[src/rtl/serial_adder_pkg.sv]
// ----------------------------------------------------------------------------
// serial_adder_pkg
// Shared definitions for the bit-serial adder controller.
//   state_t          : controller states (IDLE, RUN, DONE)
//   DEFAULT_WIDTH    : default operand / sum width in bits
//   cntWidth()       : width of the bit counter for a given operand width
// ----------------------------------------------------------------------------
package serial_adder_pkg;

    typedef enum logic [1:0] {
        IDLE = 2'd0,
        RUN  = 2'd1,
        DONE = 2'd2
    } state_t;

    localparam int DEFAULT_WIDTH = 8;

    // One extra bit over $clog2 so that WIDTH=1 still yields a 1-bit counter
    // ($clog2(1) is 0).
    function automatic int cntWidth(input int width);
        return $clog2(width) + 1;
    endfunction

endpackage

[src/rtl/adder_bit_cell.sv]
// ----------------------------------------------------------------------------
// adder_bit_cell
// Combinational 1-bit full adder built from two half adders and a carry OR.
//   i_a, i_b  : operand bits
//   i_cin     : carry in
//   o_s       : sum bit
//   o_cout    : carry out
// ----------------------------------------------------------------------------
module adder_bit_cell (
    input  logic i_a,
    input  logic i_b,
    input  logic i_cin,
    output logic o_s,
    output logic o_cout
);

    logic w_s1;
    logic w_c1;
    logic w_c2;

    // First half adder on the operand bits, second half adder folds in the
    // carry; either half adder may generate the outgoing carry.
    assign w_s1   = i_a ^ i_b;
    assign w_c1   = i_a & i_b;
    assign o_s    = w_s1 ^ i_cin;
    assign w_c2   = w_s1 & i_cin;
    assign o_cout = w_c1 | w_c2;

endmodule

[src/rtl/serial_adder_ctrl.sv]
// ----------------------------------------------------------------------------
// serial_adder_ctrl
// Bit-serial WIDTH-bit adder: one adder_bit_cell reused over WIDTH clocks,
// operands processed LSB first with a registered carry between bits.
//   clk, rst              : clock, synchronous active-high reset
//   in_valid / in_ready   : operand handshake (ready only in IDLE)
//   in_a, in_b            : operands
//   in_sub                : subtract request (honoured only with the
//                           SERIAL_ADDER_SUB_EN macro defined)
//   out_valid / out_ready : result handshake (valid only in DONE)
//   out_sum, out_carry    : result and final carry-out
//   busy                  : high in RUN or DONE
// Build option: define SERIAL_ADDER_SUB_EN to enable A-B via in_sub.
// ----------------------------------------------------------------------------
module serial_adder_ctrl
    import serial_adder_pkg::*;
#(
    parameter int WIDTH = DEFAULT_WIDTH
) (
    input  logic             clk,
    input  logic             rst,
    input  logic             in_valid,
    output logic             in_ready,
    input  logic [WIDTH-1:0] in_a,
    input  logic [WIDTH-1:0] in_b,
    input  logic             in_sub,
    output logic             out_valid,
    input  logic             out_ready,
    output logic [WIDTH-1:0] out_sum,
    output logic             out_carry,
    output logic             busy
);

    localparam int CW = cntWidth(WIDTH);

    state_t           r_state;
    state_t           w_next;
    logic [WIDTH-1:0] r_aSh;
    logic [WIDTH-1:0] r_bSh;
    logic [WIDTH-1:0] r_sum;
    logic [WIDTH-1:0] r_outSum;
    logic             r_outCarry;
    logic             r_carry;
    logic             r_sub;
    logic [CW-1:0]    r_cnt;

    logic             w_subReq;
    logic             w_accept;
    logic             w_lastBit;
    logic             w_bIn;
    logic             w_s;
    logic             w_cout;
    logic [WIDTH-1:0] w_sumNext;

    // Subtraction only exists in builds that ask for it; otherwise the port
    // stays present but its value is masked off.
`ifdef SERIAL_ADDER_SUB_EN
    assign w_subReq = in_sub;
`else
    assign w_subReq = in_sub & 1'b0;
`endif

    assign w_accept  = (r_state == IDLE) && in_valid;
    assign w_lastBit = (r_state == RUN) && (r_cnt == CW'(WIDTH - 1));

    // Two's-complement subtract: invert B and seed the carry with 1.
    assign w_bIn = r_bSh[0] ^ r_sub;

    adder_bit_cell u_cell (
        .i_a    (r_aSh[0]),
        .i_b    (w_bIn),
        .i_cin  (r_carry),
        .o_s    (w_s),
        .o_cout (w_cout)
    );

    // New sum bit enters at the MSB; after WIDTH shifts the first bit has
    // reached bit 0. Written as a shift so it also holds for WIDTH=1.
    assign w_sumNext = (r_sum >> 1) | (WIDTH'(w_s) << (WIDTH - 1));

    // State register.
    always_ff @(posedge clk) begin
        if (rst) begin
            r_state <= IDLE;
        end else begin
            r_state <= w_next;
        end
    end

    // Next-state logic: accept in IDLE, WIDTH bit steps in RUN, hold in DONE
    // until the consumer takes the result.
    always_comb begin
        w_next = r_state;
        case (r_state)
            IDLE:    if (in_valid)  w_next = RUN;
            RUN:     if (w_lastBit) w_next = DONE;
            DONE:    if (out_ready) w_next = IDLE;
            default: w_next = IDLE;
        endcase
    end

    // Datapath: operand/result shift registers, carry and bit counter. The
    // published result is a separate register so out_sum only changes when
    // a new result completes.
    always_ff @(posedge clk) begin
        if (rst) begin
            r_aSh      <= '0;
            r_bSh      <= '0;
            r_sum      <= '0;
            r_outSum   <= '0;
            r_outCarry <= 1'b0;
            r_carry    <= 1'b0;
            r_sub      <= 1'b0;
            r_cnt      <= '0;
        end else if (w_accept) begin
            r_aSh   <= in_a;
            r_bSh   <= in_b;
            r_sub   <= w_subReq;
            r_carry <= w_subReq;
            r_cnt   <= '0;
        end else if (r_state == RUN) begin
            r_aSh   <= r_aSh >> 1;
            r_bSh   <= r_bSh >> 1;
            r_sum   <= w_sumNext;
            r_carry <= w_cout;
            r_cnt   <= r_cnt + CW'(1);
            if (w_lastBit) begin
                r_outSum   <= w_sumNext;
                r_outCarry <= w_cout;
            end
        end
    end

    assign in_ready  = (r_state == IDLE);
    assign out_valid = (r_state == DONE);
    assign busy      = (r_state != IDLE);
    assign out_sum   = r_outSum;
    assign out_carry = r_outCarry;

endmodule
[config.mk]
export PLATFORM = asap7
export DESIGN_NAME = serial_adder_ctrl
export DESIGN_NICKNAME = d
export VERILOG_FILES = /design/src/rtl/serial_adder_pkg.sv /design/src/rtl/adder_bit_cell.sv /design/src/rtl/serial_adder_ctrl.sv
export SDC_FILE = /design/constraint.sdc
export NUM_CORES = 1
export LEC_CHECK = 0
export CAP_MARGIN = 30
export CORE_MARGIN = 1
export CORE_UTILIZATION = 50
export CORNER = BC
export CTS_CLUSTER_SIZE = 28
export DETAILED_ROUTE_END_ITERATION = 10
export DONT_BUFFER_PORTS = 1
export PLACE_DENSITY = 0.64
export SLEW_MARGIN = 30
export SYNTH_ARGS = -nofsm -noshare
export SYNTH_HDL_FRONTEND = slang
export SYNTH_SLANG_ARGS = --single-unit
[constraint.sdc]
# times in ps, capacitances in fF
create_clock -name clk -period 550 [get_ports clk]
set_clock_uncertainty 20 [all_clocks]
set_input_delay 55 -clock clk [delete_from_list [all_inputs] [get_ports clk]]
set_output_delay 55 -clock clk [all_outputs]
set_load 2 [all_outputs]
[Word-level counts from Yosys, hierarchy flattened]
Index checks and enable logic that the tools add are counted.
Operators by class
  equal/unequal tests: 6
  reduce and logical (&&, ||, !) cells: 9
  bitwise gates (word level): 7
  $add $sub $neg: 1
  multiplexer cells: 8
Operators with widths (number)
  two-way mux 8 bit: 4
  OR 7 x 8 -> 8 bit: 1
  two-way mux 2 bit: 3
  case mux 2 bit (3 select lines): 1
  AND reduction 3 bit: 2
  adder 4 x 1 -> 4 bit, second input constant: 1
  equality test 4 x 3 -> 1 bit, second input constant: 1
  != test 2 bit, second input constant: 2
  nonzero test 2 bit: 2
  AND 1 bit: 2
  equality test 2 x 1 -> 1 bit, second input constant: 1
  equality test 2 bit, second input constant: 1
  logical AND 1 bit: 2
  zero test 2 bit: 1
  != test 2 x 1 -> 1 bit, second input constant: 1
  AND reduction 2 bit: 1
  OR reduction 2 bit: 1
  XOR 1 bit: 2
  NOT 1 bit: 1
  OR 1 bit: 1
Word-level totals
  output and inout port bits: 12
  bits in registers: 40

[Depth between registers and ports, before layout]
Gate-level depths: netlist (run 1).
  word-level depth: 4
  mapped depth: 7
  depth with buffers taken out: 4

[By module]
A second synthesis (run 1) with hierarchy kept.
Second synthesis, totals
  cell total of the unflattened synthesis: 211
  area total of the unflattened synthesis: 28.241 um^2
Modules (own cells, without submodules)
  serial_adder_ctrl: sequential area each 11.372 um^2, instances 1, cells an instance 208, area an instance 27.892 um^2
  adder_bit_cell: sequential area each 0.000 um^2, instances 1, cells an instance 3, area an instance 0.350 um^2

[Worst setup path before layout (run 1)]
OpenSTA, ideal clock, no wires.
  kind: register to register
  from: reg r_cnt[0]
  to: reg r_outSum[3], in the netlist out_sum[3]
  buffers on the path: 1
  cell stages (with the launch flop): 5
  library setup time: 10.1 ps
  setup slack: 367.4 ps
  period minus slack after synthesis: 182.6 ps
  data arrival time: 152.5 ps
  required time: 519.9 ps
  cell sequence: DFFHQNx1 -> OR3x1 -> OR4x1 -> BUFx6f -> OA211x2
Between the ends
  longest elaborated chain between the ends: 3
Ends and longest elaborated chain
  from (decl): RTL line serial_adder_ctrl.sv:45  | logic [CW-1:0] r_cnt;
  from (signal assigned): RTL line serial_adder_ctrl.sv:126  | r_cnt <= r_cnt + CW'(1);
  equality test 4 x 3 -> 1 bit: RTL line serial_adder_ctrl.sv:64  | assign w_lastBit = (r_state == RUN) && (r_cnt == CW'(WIDTH - 1));
  logical AND 1 bit: RTL line serial_adder_ctrl.sv:64
  AND reduction 3 bit (no source line)
  to (signal assigned): RTL line serial_adder_ctrl.sv:128  | r_outSum <= w_sumNext;
  to (decl): RTL line serial_adder_ctrl.sv:41  | logic [WIDTH-1:0] r_outSum;
No other way between the ends.
A chain may end at the register's enable or synchronous reset.

[Worst setup path in the final report (run 1)]
  from: reg r_state[1]
  to: out in_ready
Between the ends
  longest elaborated chain between the ends: 1
Ends and longest elaborated chain
  from (decl): RTL line serial_adder_ctrl.sv:36  | state_t r_state;
  from (signal assigned): RTL line serial_adder_ctrl.sv:86  | r_state <= w_next;
  zero test 2 bit: RTL line serial_adder_ctrl.sv:134  | assign in_ready = (r_state == IDLE);
  to (decl): RTL line serial_adder_ctrl.sv:23  | output logic in_ready,
No other way between the ends.

==> impl_metrics.csv, run 1 <==
group,metric,value,unit
sta,worst_slew_margin_rel,65.5,%
clock_tree,h-tree-depth,2,
worst_setup_path,path_depth,2,
worst_setup_path,reg2reg_slack,332,ps
floorplan,row_count,26,
logic_synthesis,syn_nets,217,
drt,num_vias,1621,
logic_synthesis,synth-compound-area-share,22.0,%
logic_synthesis,synth.cell_area,25.7,µm²
floorplan,io_pins,33,
worst_setup_path,crit_arrival,152,ps
clock_tree,cts_buffers,5,
floorplan,die_w,9.17,µm
finish,area_delta_synth_final,4.26,%
floorplan,start_util,51.3,%
logic_synthesis,ys_seq_area_share,44.3,%
global_routing,grt_max_degree,30,
logic_synthesis,syn_avg_cell_area,0.132,µm²
worst_setup_path,crit_chain,"NAND2x1 > INVx1",
power,leakagePower,15.8,nW
logic_synthesis,syn_inst,195,
worst_setup_path,reg2reg_from,"r_cnt[0]$_SDFFE_PP0P_",
logic_synthesis,synth-simple-area-share,23.0,%
power,power.total,0.196,mW
power,pwr_density_cell,7300,nW/µm²
sta,fin_crit,227,ps
logic_synthesis,yosys.area_share.adder,0.795,%
drt,drc,0,
sta,min_period_over_period,41.2,%
clock_tree,clockBufferDepth,2,
worst_setup_path,worstSetupEndpoint,"in_ready",
clock_tree,cts_tree,"done",
worst_setup_path,reg2reg_depth,4,
finish,layout-drive-gt1-share,23.2,%
sta,setup_slack,323,ps
worst_setup_path,critPathTopFamily,"flip-flops",
finish,nets,216,
logic_synthesis,synth_comb_area_leader,"simple AND/OR/NAND/NOR gates",
drt,drt_iter0_drc,8,
worst_setup_path,critPathLaunch,"r_state[1]$_SDFFE_PP0P_",
logic_synthesis,synth.top_cell.area_share,44.3,%
logic_synthesis,yosysWarningCount,1,
logic_synthesis,synth_xor_area_share,0.625,%
drt,viasPerCell,6.59,
global_routing,overflow,0,
worst_setup_path,crit_slowest_cell,"DFFHQNx1",
finish,finish.utilization,53.5,%
placed_design,portBuffers,0,
worst_setup_path,crit_type,"flop to primary output",
hold_path,hold_path_class,"input pin to flop",
clock_tree,clk_pin_slew,25,ps
floorplan,fp.dieH,9.17,µm
clock_tree,clk_latency,38,ps
finish,n_antenna_cell,0,
placed_design,finalWeightedCongestion,0.501,
sta,hold_ws,7.03,ps
sta,setup_viol,0,
finish,layout_common_cells,"DFFHQNx1 (39), NAND2x1 (34), INVx1 (25), AND2x2 (14), AO32x1 (13)",
logic_synthesis,synth_top_area_cell,"DFFHQNx1",
finish,final_common_cell,"DFFHQNx1",
sta,worst_pin_slew,110,ps
sta,finalMaxSlewViolations,0,
worst_setup_path,cp-start-kind,"flop",
drt,routedWlPerCell,1.67,µm
floorplan,die_area,84.0,µm²
flow_run,cap_violations,0,
clock_tree,root_buffer,"BUFx2",
sta,rsz0062_at_grt,"false",
logic_synthesis,ys_ff_latch,39,
worst_setup_path,critPathCaptureType,"primary output",
worst_setup_path,r2r_end,"out_sum[3]$_SDFFE_PP0P_",
floorplan,core-area,50.0,µm²
logic_synthesis,synth_cell_types,25,
clock_tree,postCtsResizedCells,0,
logic_synthesis,synthTopCellsByArea,"DFFHQNx1 (44%), NAND2x1 (12%), AO32x1 (5.9%), AOI21x1 (5.0%), AND2x2 (4.8%)",
worst_setup_path,cp.required,475,ps
drt,dr.pass1.iters,3,
sta,hold_viol,0,
clock_tree,clock_sinks,39,
drt,ant_nets,0,
global_routing,grt_use_total,6.20,%
global_routing,grt_pass1_wl,681,µm
worst_setup_path,worst-path-max-fanout,10,
sta,fmax,4.41,GHz
run_status,outcome,"complete, no violations",
drt,drt_wl_total,411,µm
global_routing,grt_pass1_vias,1582,
worst_setup_path,cp_num_buf_inv,1,
placed_design,pre_cts_slack,332,ps
sta,fin_setup_tns,0,ps
worst_setup_path,cp_slowest_stage_delay,62,ps
power,vdd_drop_max,1.45,mV
placed_design,dp_hpwl,284,µm
metal layers:
layer,up-vias,wire length (µm),track usage (%)
M1,647,-,-
M2,875,167,13.2
M3,78,185,11.6
M4,21,39,3.16
M5,0,18,2.50
M6,0,0,0
M7,-,0,0
worst reg2reg max path, delay by kind of cell (launching register included):
family           cells  stage delay, ps
AND/OR/NAND/NOR      3             116
flip-flops           1              54
AO/OA/AOI/OAI        1              21
synth_stat cells:
| cell | count |
|---|---|
| AND3x4 | 1 |
| OR3x1 | 5 |
| AND5x1 | 1 |
| NOR2x1 | 5 |
| OR3x4 | 1 |
| OA211x2 | 10 |
| OA222x2 | 1 |
| XNOR2x2 | 1 |
| NAND2x1 | 34 |
| OA21x2 | 5 |
| BUFx3 | 1 |
| OR4x1 | 2 |
| AO21x1 | 10 |
| DFFHQNx1 | 39 |
| AO32x1 | 13 |
| FAx1 | 1 |
| INVx3 | 1 |
| INVx1 | 25 |
| AND3x1 | 2 |
| AND2x2 | 14 |
| BUFx6f | 4 |
| OAI21x1 | 1 |
| BUFx2 | 6 |
| BUFx4f | 1 |
| AOI21x1 | 11 |
worst min path at each step:
stage / startpoint / endpoint / slack [ps] / cells past startpoint
after global placement: out_sum[0]$_SDFFE_PP0P_ / out_sum[0]$_SDFFE_PP0P_ / 16 / 1
after global routing: in_a[6] / r_aSh[6]$_SDFFE_PP0P_ / 4 / 2
final: in_a[6] / r_aSh[6]$_SDFFE_PP0P_ / 7 / 2
after detailed placement: out_sum[6]$_SDFFE_PP0P_ / out_sum[6]$_SDFFE_PP0P_ / 16 / 1
after floorplan: out_sum[0]$_SDFFE_PP0P_ / out_sum[0]$_SDFFE_PP0P_ / 15 / 1
after CTS: in_a[6] / r_aSh[6]$_SDFFE_PP0P_ / 6 / 2
timing repair:
action | 4_1_cts | 5_1_grt
hold buffers | 4 | 0
hold endpoints to repair | 12 | 0
setup buffers | 0 | 0
report_power, final:
part / internal (mW) / switching (mW)
combinational: 0.0134 / 0.0144
sequential: 0.114 / 0.00496
clock: 0.0156 / 0.0333
cell type report:
| type | count | area [µm²] |
|---|---|---|
| clock buffers | 6 | 0.437 |
| clock inverters | 1 | 0.0729 |
| fillers | 292 | 23.3 |
| inverters | 26 | 1.17 |
| multi-input cells | 118 | 11.9 |
| flip-flops and latches | 39 | 11.4 |
| well taps | 52 | 1.52 |
| repair buffers | 4 | 0.292 |
logic make-up (layout without fill, tap and decap cells):
group	count (synthesis)	after routing
compound gates	51	51
buf+inv	38	37
simple gates	65	65
flops	39	39
fa+ha+maj	1	1
xor+xnor	1	1
flip-flops by register name, indices dropped and copies added (netlist names):
name       count
r_carry        1
r_sum          7
r_state        2
out_sum        8
r_cnt          4
out_carry      1
r_bSh          8
r_aSh          8
through the flow:
stage	area [µm²]	std cells
after floorplan	25.7	195
after global placement	26.0	235
after detailed placement	26.0	235
after CTS	26.8	246
after global routing	26.8	246
final	26.8	246
No activity file was read; power rests on OpenSTA's default activity.
==> run 2, diff against run 1 <==
==> constraint.sdc (replaced) <==
# times in ps, capacitances in fF
create_clock -name clk -period 210 [get_ports clk]
set_clock_uncertainty 20 [all_clocks]
set_input_delay 21 -clock clk [delete_from_list [all_inputs] [get_ports clk]]
set_output_delay 21 -clock clk [all_outputs]
set_load 2 [all_outputs]
==> impl_metrics.csv, run 2 (same netlist as run 1, synthesis figures left out) <==
group,metric,value,unit
floorplan,core-area,50.0,µm²
sta,worst_pin_slew,105,ps
finish,layout_common_cells,"BUFx2 (64), DFFHQNx1 (39), NAND2x1 (34), INVx1 (25), AND2x2 (14)",
power,vdd_drop_max,3.48,mV
sta,fin_setup_tns,0,ps
clock_tree,clock_sinks,39,
worst_setup_path,reg2reg_depth,6,
clock_tree,clockBufferDepth,2,
clock_tree,cts_buffers,5,
worst_setup_path,reg2reg_from,"r_state[1]$_SDFFE_PP0P_",
sta,worst_slew_margin_rel,67.1,%
worst_setup_path,cp.required,230,ps
worst_setup_path,cp-start-kind,"flop",
finish,nets,280,
finish,area_delta_synth_final,24.1,%
floorplan,fp.dieH,9.17,µm
clock_tree,clk_latency,39,ps
clock_tree,clk_pin_slew,25,ps
drt,drt_wl_total,476,µm
drt,drt_iter0_drc,30,
drt,routedWlPerCell,1.53,µm
clock_tree,h-tree-depth,2,
global_routing,grt_pass1_vias,1884,
drt,drt-m2-wl,184,µm
drt,wl_m4,43,µm
finish,n_antenna_cell,0,
sta,min_period_over_period,95.8,%
sta,finalMaxSlewViolations,0,
floorplan,row_count,26,
worst_setup_path,r2r_end,"r_aSh[0]$_SDFFE_PP0P_",
hold_path,hold_path_class,"input pin to flop",
finish,fin_cells,311,
global_routing,grt_max_degree,23,
placed_design,place_inst,245,
drt,wl_m3,229,µm
drt,routed.top_layer,"M5",
sta,rsz0062_at_grt,"false",
floorplan,die_area,84.0,µm²
worst_setup_path,worst-path-max-fanout,10,
finish,fill_cells,275,
flow_run,cap_violations,0,
worst_setup_path,crit_type,"flop to flop",
clock_tree,cts_tree,"done",
sta,hold_viol,0,
placed_design,dp_hpwl,310,µm
finish,layout-drive-gt1-share,42.5,%
floorplan,die_w,9.17,µm
sta,fin_crit,201,ps
sta,fmax,4.97,GHz
worst_setup_path,crit_arrival,221,ps
drt,num_vias,1892,
global_routing,grt_pass1_wl,804,µm
drt,dr.pass1.iters,4,
global_routing,overflow,0,
finish,final_common_cell,"BUFx2",
power,leakagePower,19.8,nW
drt,ant_nets,0,
worst_setup_path,worstSetupEndpoint,"r_aSh[0]$_SDFFE_PP0P_",
floorplan,start_util,51.3,%
worst_setup_path,reg2reg_slack,9,ps
worst_setup_path,critPathCaptureType,"flop",
clock_tree,root_buffer,"BUFx2",
run_status,outcome,"complete, no violations",
floorplan,io_pins,33,
placed_design,finalWeightedCongestion,0.505,
drt,viasPerCell,6.08,
hold_path,min_from,"out_ready",
drt,drc,0,
worst_setup_path,critPathLaunch,"r_state[1]$_SDFFE_PP0P_",
power,pwr_density_cell,17900,nW/µm²
placed_design,portBuffers,0,
global_routing,grt_use_total,7.34,%
sta,setup_viol,0,
## run 2: critical path: stages (launching register included)
cell and delay [ps]:
DFFHQNx1 62, NAND2x1 30, INVx1 20, AO32x1 27, BUFx2 14, OA21x2 16, BUFx2 13
## run 2: how the worst min path moves through the flow
| stage | end | slack [ps] | cells past startpoint |
|---|---|---|---|
| floorplan | out_sum[0]$_SDFFE_PP0P_ | 6 | 2 |
| global placement | r_state[1]$_SDFFE_PP0P_ | -2 | 1 |
| detailed placement | r_state[1]$_SDFFE_PP0P_ | -2 | 1 |
| CTS | r_state[1]$_SDFFE_PP0P_ | 0.7 | 5 |
| global route | r_state[1]$_SDFFE_PP0P_ | 2 | 5 |
| finish | r_state[1]$_SDFFE_PP0P_ | 2 | 5 |
## run 2: per-layer routing
layer  global-route usage [%]  up-vias
M6                          0        0
M3                       14.8       97
M5                       2.50        0
M1                          -      776
M7                          0        -
M4                       3.07       21
M2                       15.3      998
## run 2: where the power goes
group          internal, mW  switching, mW  total [mW]
Clock                0.0611         0.0910       0.152
Sequential            0.298         0.0116       0.310
Combinational        0.0586         0.0486       0.107
Total                 0.418          0.151       0.569
## run 2: timing repair
item | in CTS | in global routing
setup endpoints to repair | 0 | 0
setup buffers | 0 | 0
hold buffers | 58 | 0
resized for setup | 0 | 0
endpoints found under the hold margin | 28 | 0
## run 2: final cells by class
| type | instances | area (µm²) | area share [%] |
|---|---|---|---|
| Clock buffer | 8 | 0.671 | 2.11 |
| Inverter | 26 | 1.17 | 3.66 |
| Multi-Input combinational cell | 118 | 11.9 | 37.4 |
| Sequential cell | 39 | 11.4 | 35.7 |
| Tap cell | 52 | 1.52 | 4.76 |
| Timing Repair Buffer | 68 | 5.22 | 16.4 |
## run 2: metrics by stage
stage                     hold slack [ps]  instance area [µm²]  util (%)  setup WS (ps)  power, mW
after floorplan                      5.83                 25.7         -           27.4      0.392
after global placement              -2.15                 27.0      53.9           16.9      0.396
after detailed placement            -2.13                 27.0      53.9           15.4      0.397
after CTS                           0.734                 31.9      63.7           10.8      0.569
after global routing                 1.50                 31.9      63.7           3.72      0.583
final                                1.67                 31.9      63.7           8.90      0.569
==> run 3, diff against run 2 <==
--- a/config.mk
+++ b/config.mk
@@ -6,7 +6,7 @@
 export NUM_CORES = 1
 export LEC_CHECK = 0
 export CAP_MARGIN = 30
-export CORE_MARGIN = 1
+export CORE_MARGIN = 1.5
 export CORE_UTILIZATION = 50
 export CORNER = BC
 export CTS_CLUSTER_SIZE = 28
==> impl_metrics.csv, run 3 (same netlist as run 1, synthesis figures left out) <==
group,metric,value,unit
drt,num_vias,1921,
power,pwr_density_cell,17300,nW/µm²
clock_tree,clockBufferDepth,2,
clock_tree,cts_hold_buf,58,
clock_tree,clock_sinks,39,
worst_setup_path,cp.required,221,ps
drt,drt_wl_total,490,µm
sta,hold_viol,0,
global_routing,grt_max_degree,23,
worst_setup_path,critPathCaptureType,"flop",
clock_tree,clk_pin_slew,26,ps
placed_design,dp_hpwl,322,µm
worst_setup_path,cp-start-kind,"flop",
global_routing,grt_pass1_wl,829,µm
sta,hold_ws,1.98,ps
clock_tree,root_buffer,"BUFx2",
floorplan,die_area,103,µm²
worst_setup_path,crit_chain,"AND2x2 > BUFx3 > NAND2x1 > AO32x1 > BUFx2",
floorplan,io_pins,33,
sta,rsz0062_at_grt,"false",
worst_setup_path,worst-path-max-fanout,14,
finish,layout_common_cells,"BUFx2 (64), DFFHQNx1 (39), NAND2x1 (34), INVx1 (25), AND2x2 (14)",
finish,stdcell_area,31.7,µm²
drt,wl_m4,47,µm
global_routing,overflow,0,
clock_tree,cts_setup_buffers,0,
global_routing,grt_pass1_vias,1948,
sta,fmax,4.88,GHz
placed_design,portBuffers,0,
clock_tree,cts_buffers,5,
finish,fin_cells,310,
sta,finalMaxSlewViolations,0,
global_routing,grt_use_total,6.24,%
finish,area_delta_synth_final,23.5,%
drt,routedWlPerCell,1.58,µm
worst_setup_path,cp_num_buf_inv,2,
worst_setup_path,crit_slowest_cell,"DFFHQNx1",
sta,fin_setup_tns,0,ps
run_status,outcome,"complete, no violations",
flow_run,cap_violations,0,
hold_path,hold_path_class,"input pin to flop",
finish,layout-drive-gt1-share,42.2,%
placed_design,place_inst,245,
worst_setup_path,crit_type,"flop to flop",
finish,n_antenna_cell,0,
sta,setup_viol,0,
floorplan,die_w,10.2,µm
clock_tree,h-tree-depth,2,
drt,drt_iter0_drc,33,
finish,final_common_cell,"BUFx2",
power,power.total,0.547,mW
worst_setup_path,critPathTopFamily,"flip-flops",
clock_tree,postCtsResizedCells,0,
worst_setup_path,crit_arrival,215,ps
placed_design,finalWeightedCongestion,0.524,
power,leakagePower,19.6,nW
floorplan,row_count,26,
floorplan,start_util,51.3,%
finish,nets,280,
floorplan,core-area,50.0,µm²
power,vdd_drop_max,3.63,mV
sta,fin_crit,205,ps
sta,min_period_over_period,97.5,%
drt,viasPerCell,6.20,
drt,wl_m3,235,µm
sta,worst_slew_margin_rel,68.5,%
drt,ant_nets,0,
floorplan,fp.dieH,10.2,µm
worst_setup_path,cp_slowest_stage_delay,62,ps
drt,dr.pass1.iters,2,
placed_design,dpl_cell_area,27.0,µm²
drt,drc,0,
drt,drt-m2-wl,191,µm
sta,worst_pin_slew,101,ps
clock_tree,cts_tree,"done",
clock_tree,clk_latency,38,ps
run 3: tightest hold or removal path: cells and delay by family:
kind / cells / cell delay [ps]
buffers and inverters: 3 / 36
and+or+nand+nor: 1 / 11
AOI/OAI and AO/OA: 1 / 6
run 3: worst paths after layout:
check | startpoint | endpoint | slack, ps | depth (start not counted)
hold reg to reg | out_sum[1]$_SDFFE_PP0P_ | out_sum[1]$_SDFFE_PP0P_ | 17 | 1
setup / recovery | r_state[1]$_SDFFE_PP0P_ | r_aSh[4]$_SDFFE_PP0P_ | 5 | 5
setup reg to reg | r_state[1]$_SDFFE_PP0P_ | r_aSh[4]$_SDFFE_PP0P_ | 5 | 5
hold / removal | out_ready | r_state[1]$_SDFFE_PP0P_ | 2 | 5
run 3: power by group:
| part | internal (mW) | total, mW | switching (mW) |
|---|---|---|---|
| Clock | 0.0410 | 0.131 | 0.0896 |
| Sequential | 0.298 | 0.309 | 0.0111 |
| Combinational | 0.0586 | 0.107 | 0.0487 |
run 3: area by class of cell:
type                       count  area, µm²
fill                         287       18.3
multi-input combinational    118       11.9
sequential                    39       11.4
timing repair buffer          68       5.22
tap                           52       1.52
inverter                      26       1.17
clock buffer                   6      0.437
clock inverter                 1     0.0729
run 3: metrics by stage:
stage          util (%)  worst slack, ps
2_1_floorplan         -             27.4
3_3_place_gp       53.9             16.6
3_5_place_dp       53.9             15.7
4_1_cts            63.3             8.13
5_1_grt            63.3            0.191
6_report           63.3             5.28
run 3: per-layer routing:
metal | vias up | GRT usage, % | share of wire, %
M7 | - | 0 | 0
M2 | 1014 | 13.2 | 39
M3 | 113 | 12.5 | 48
M4 | 19 | 2.92 | 9.6
M1 | 775 | - | -
M6 | 0 | 0 | 0
M5 | 0 | 1.74 | 3.3
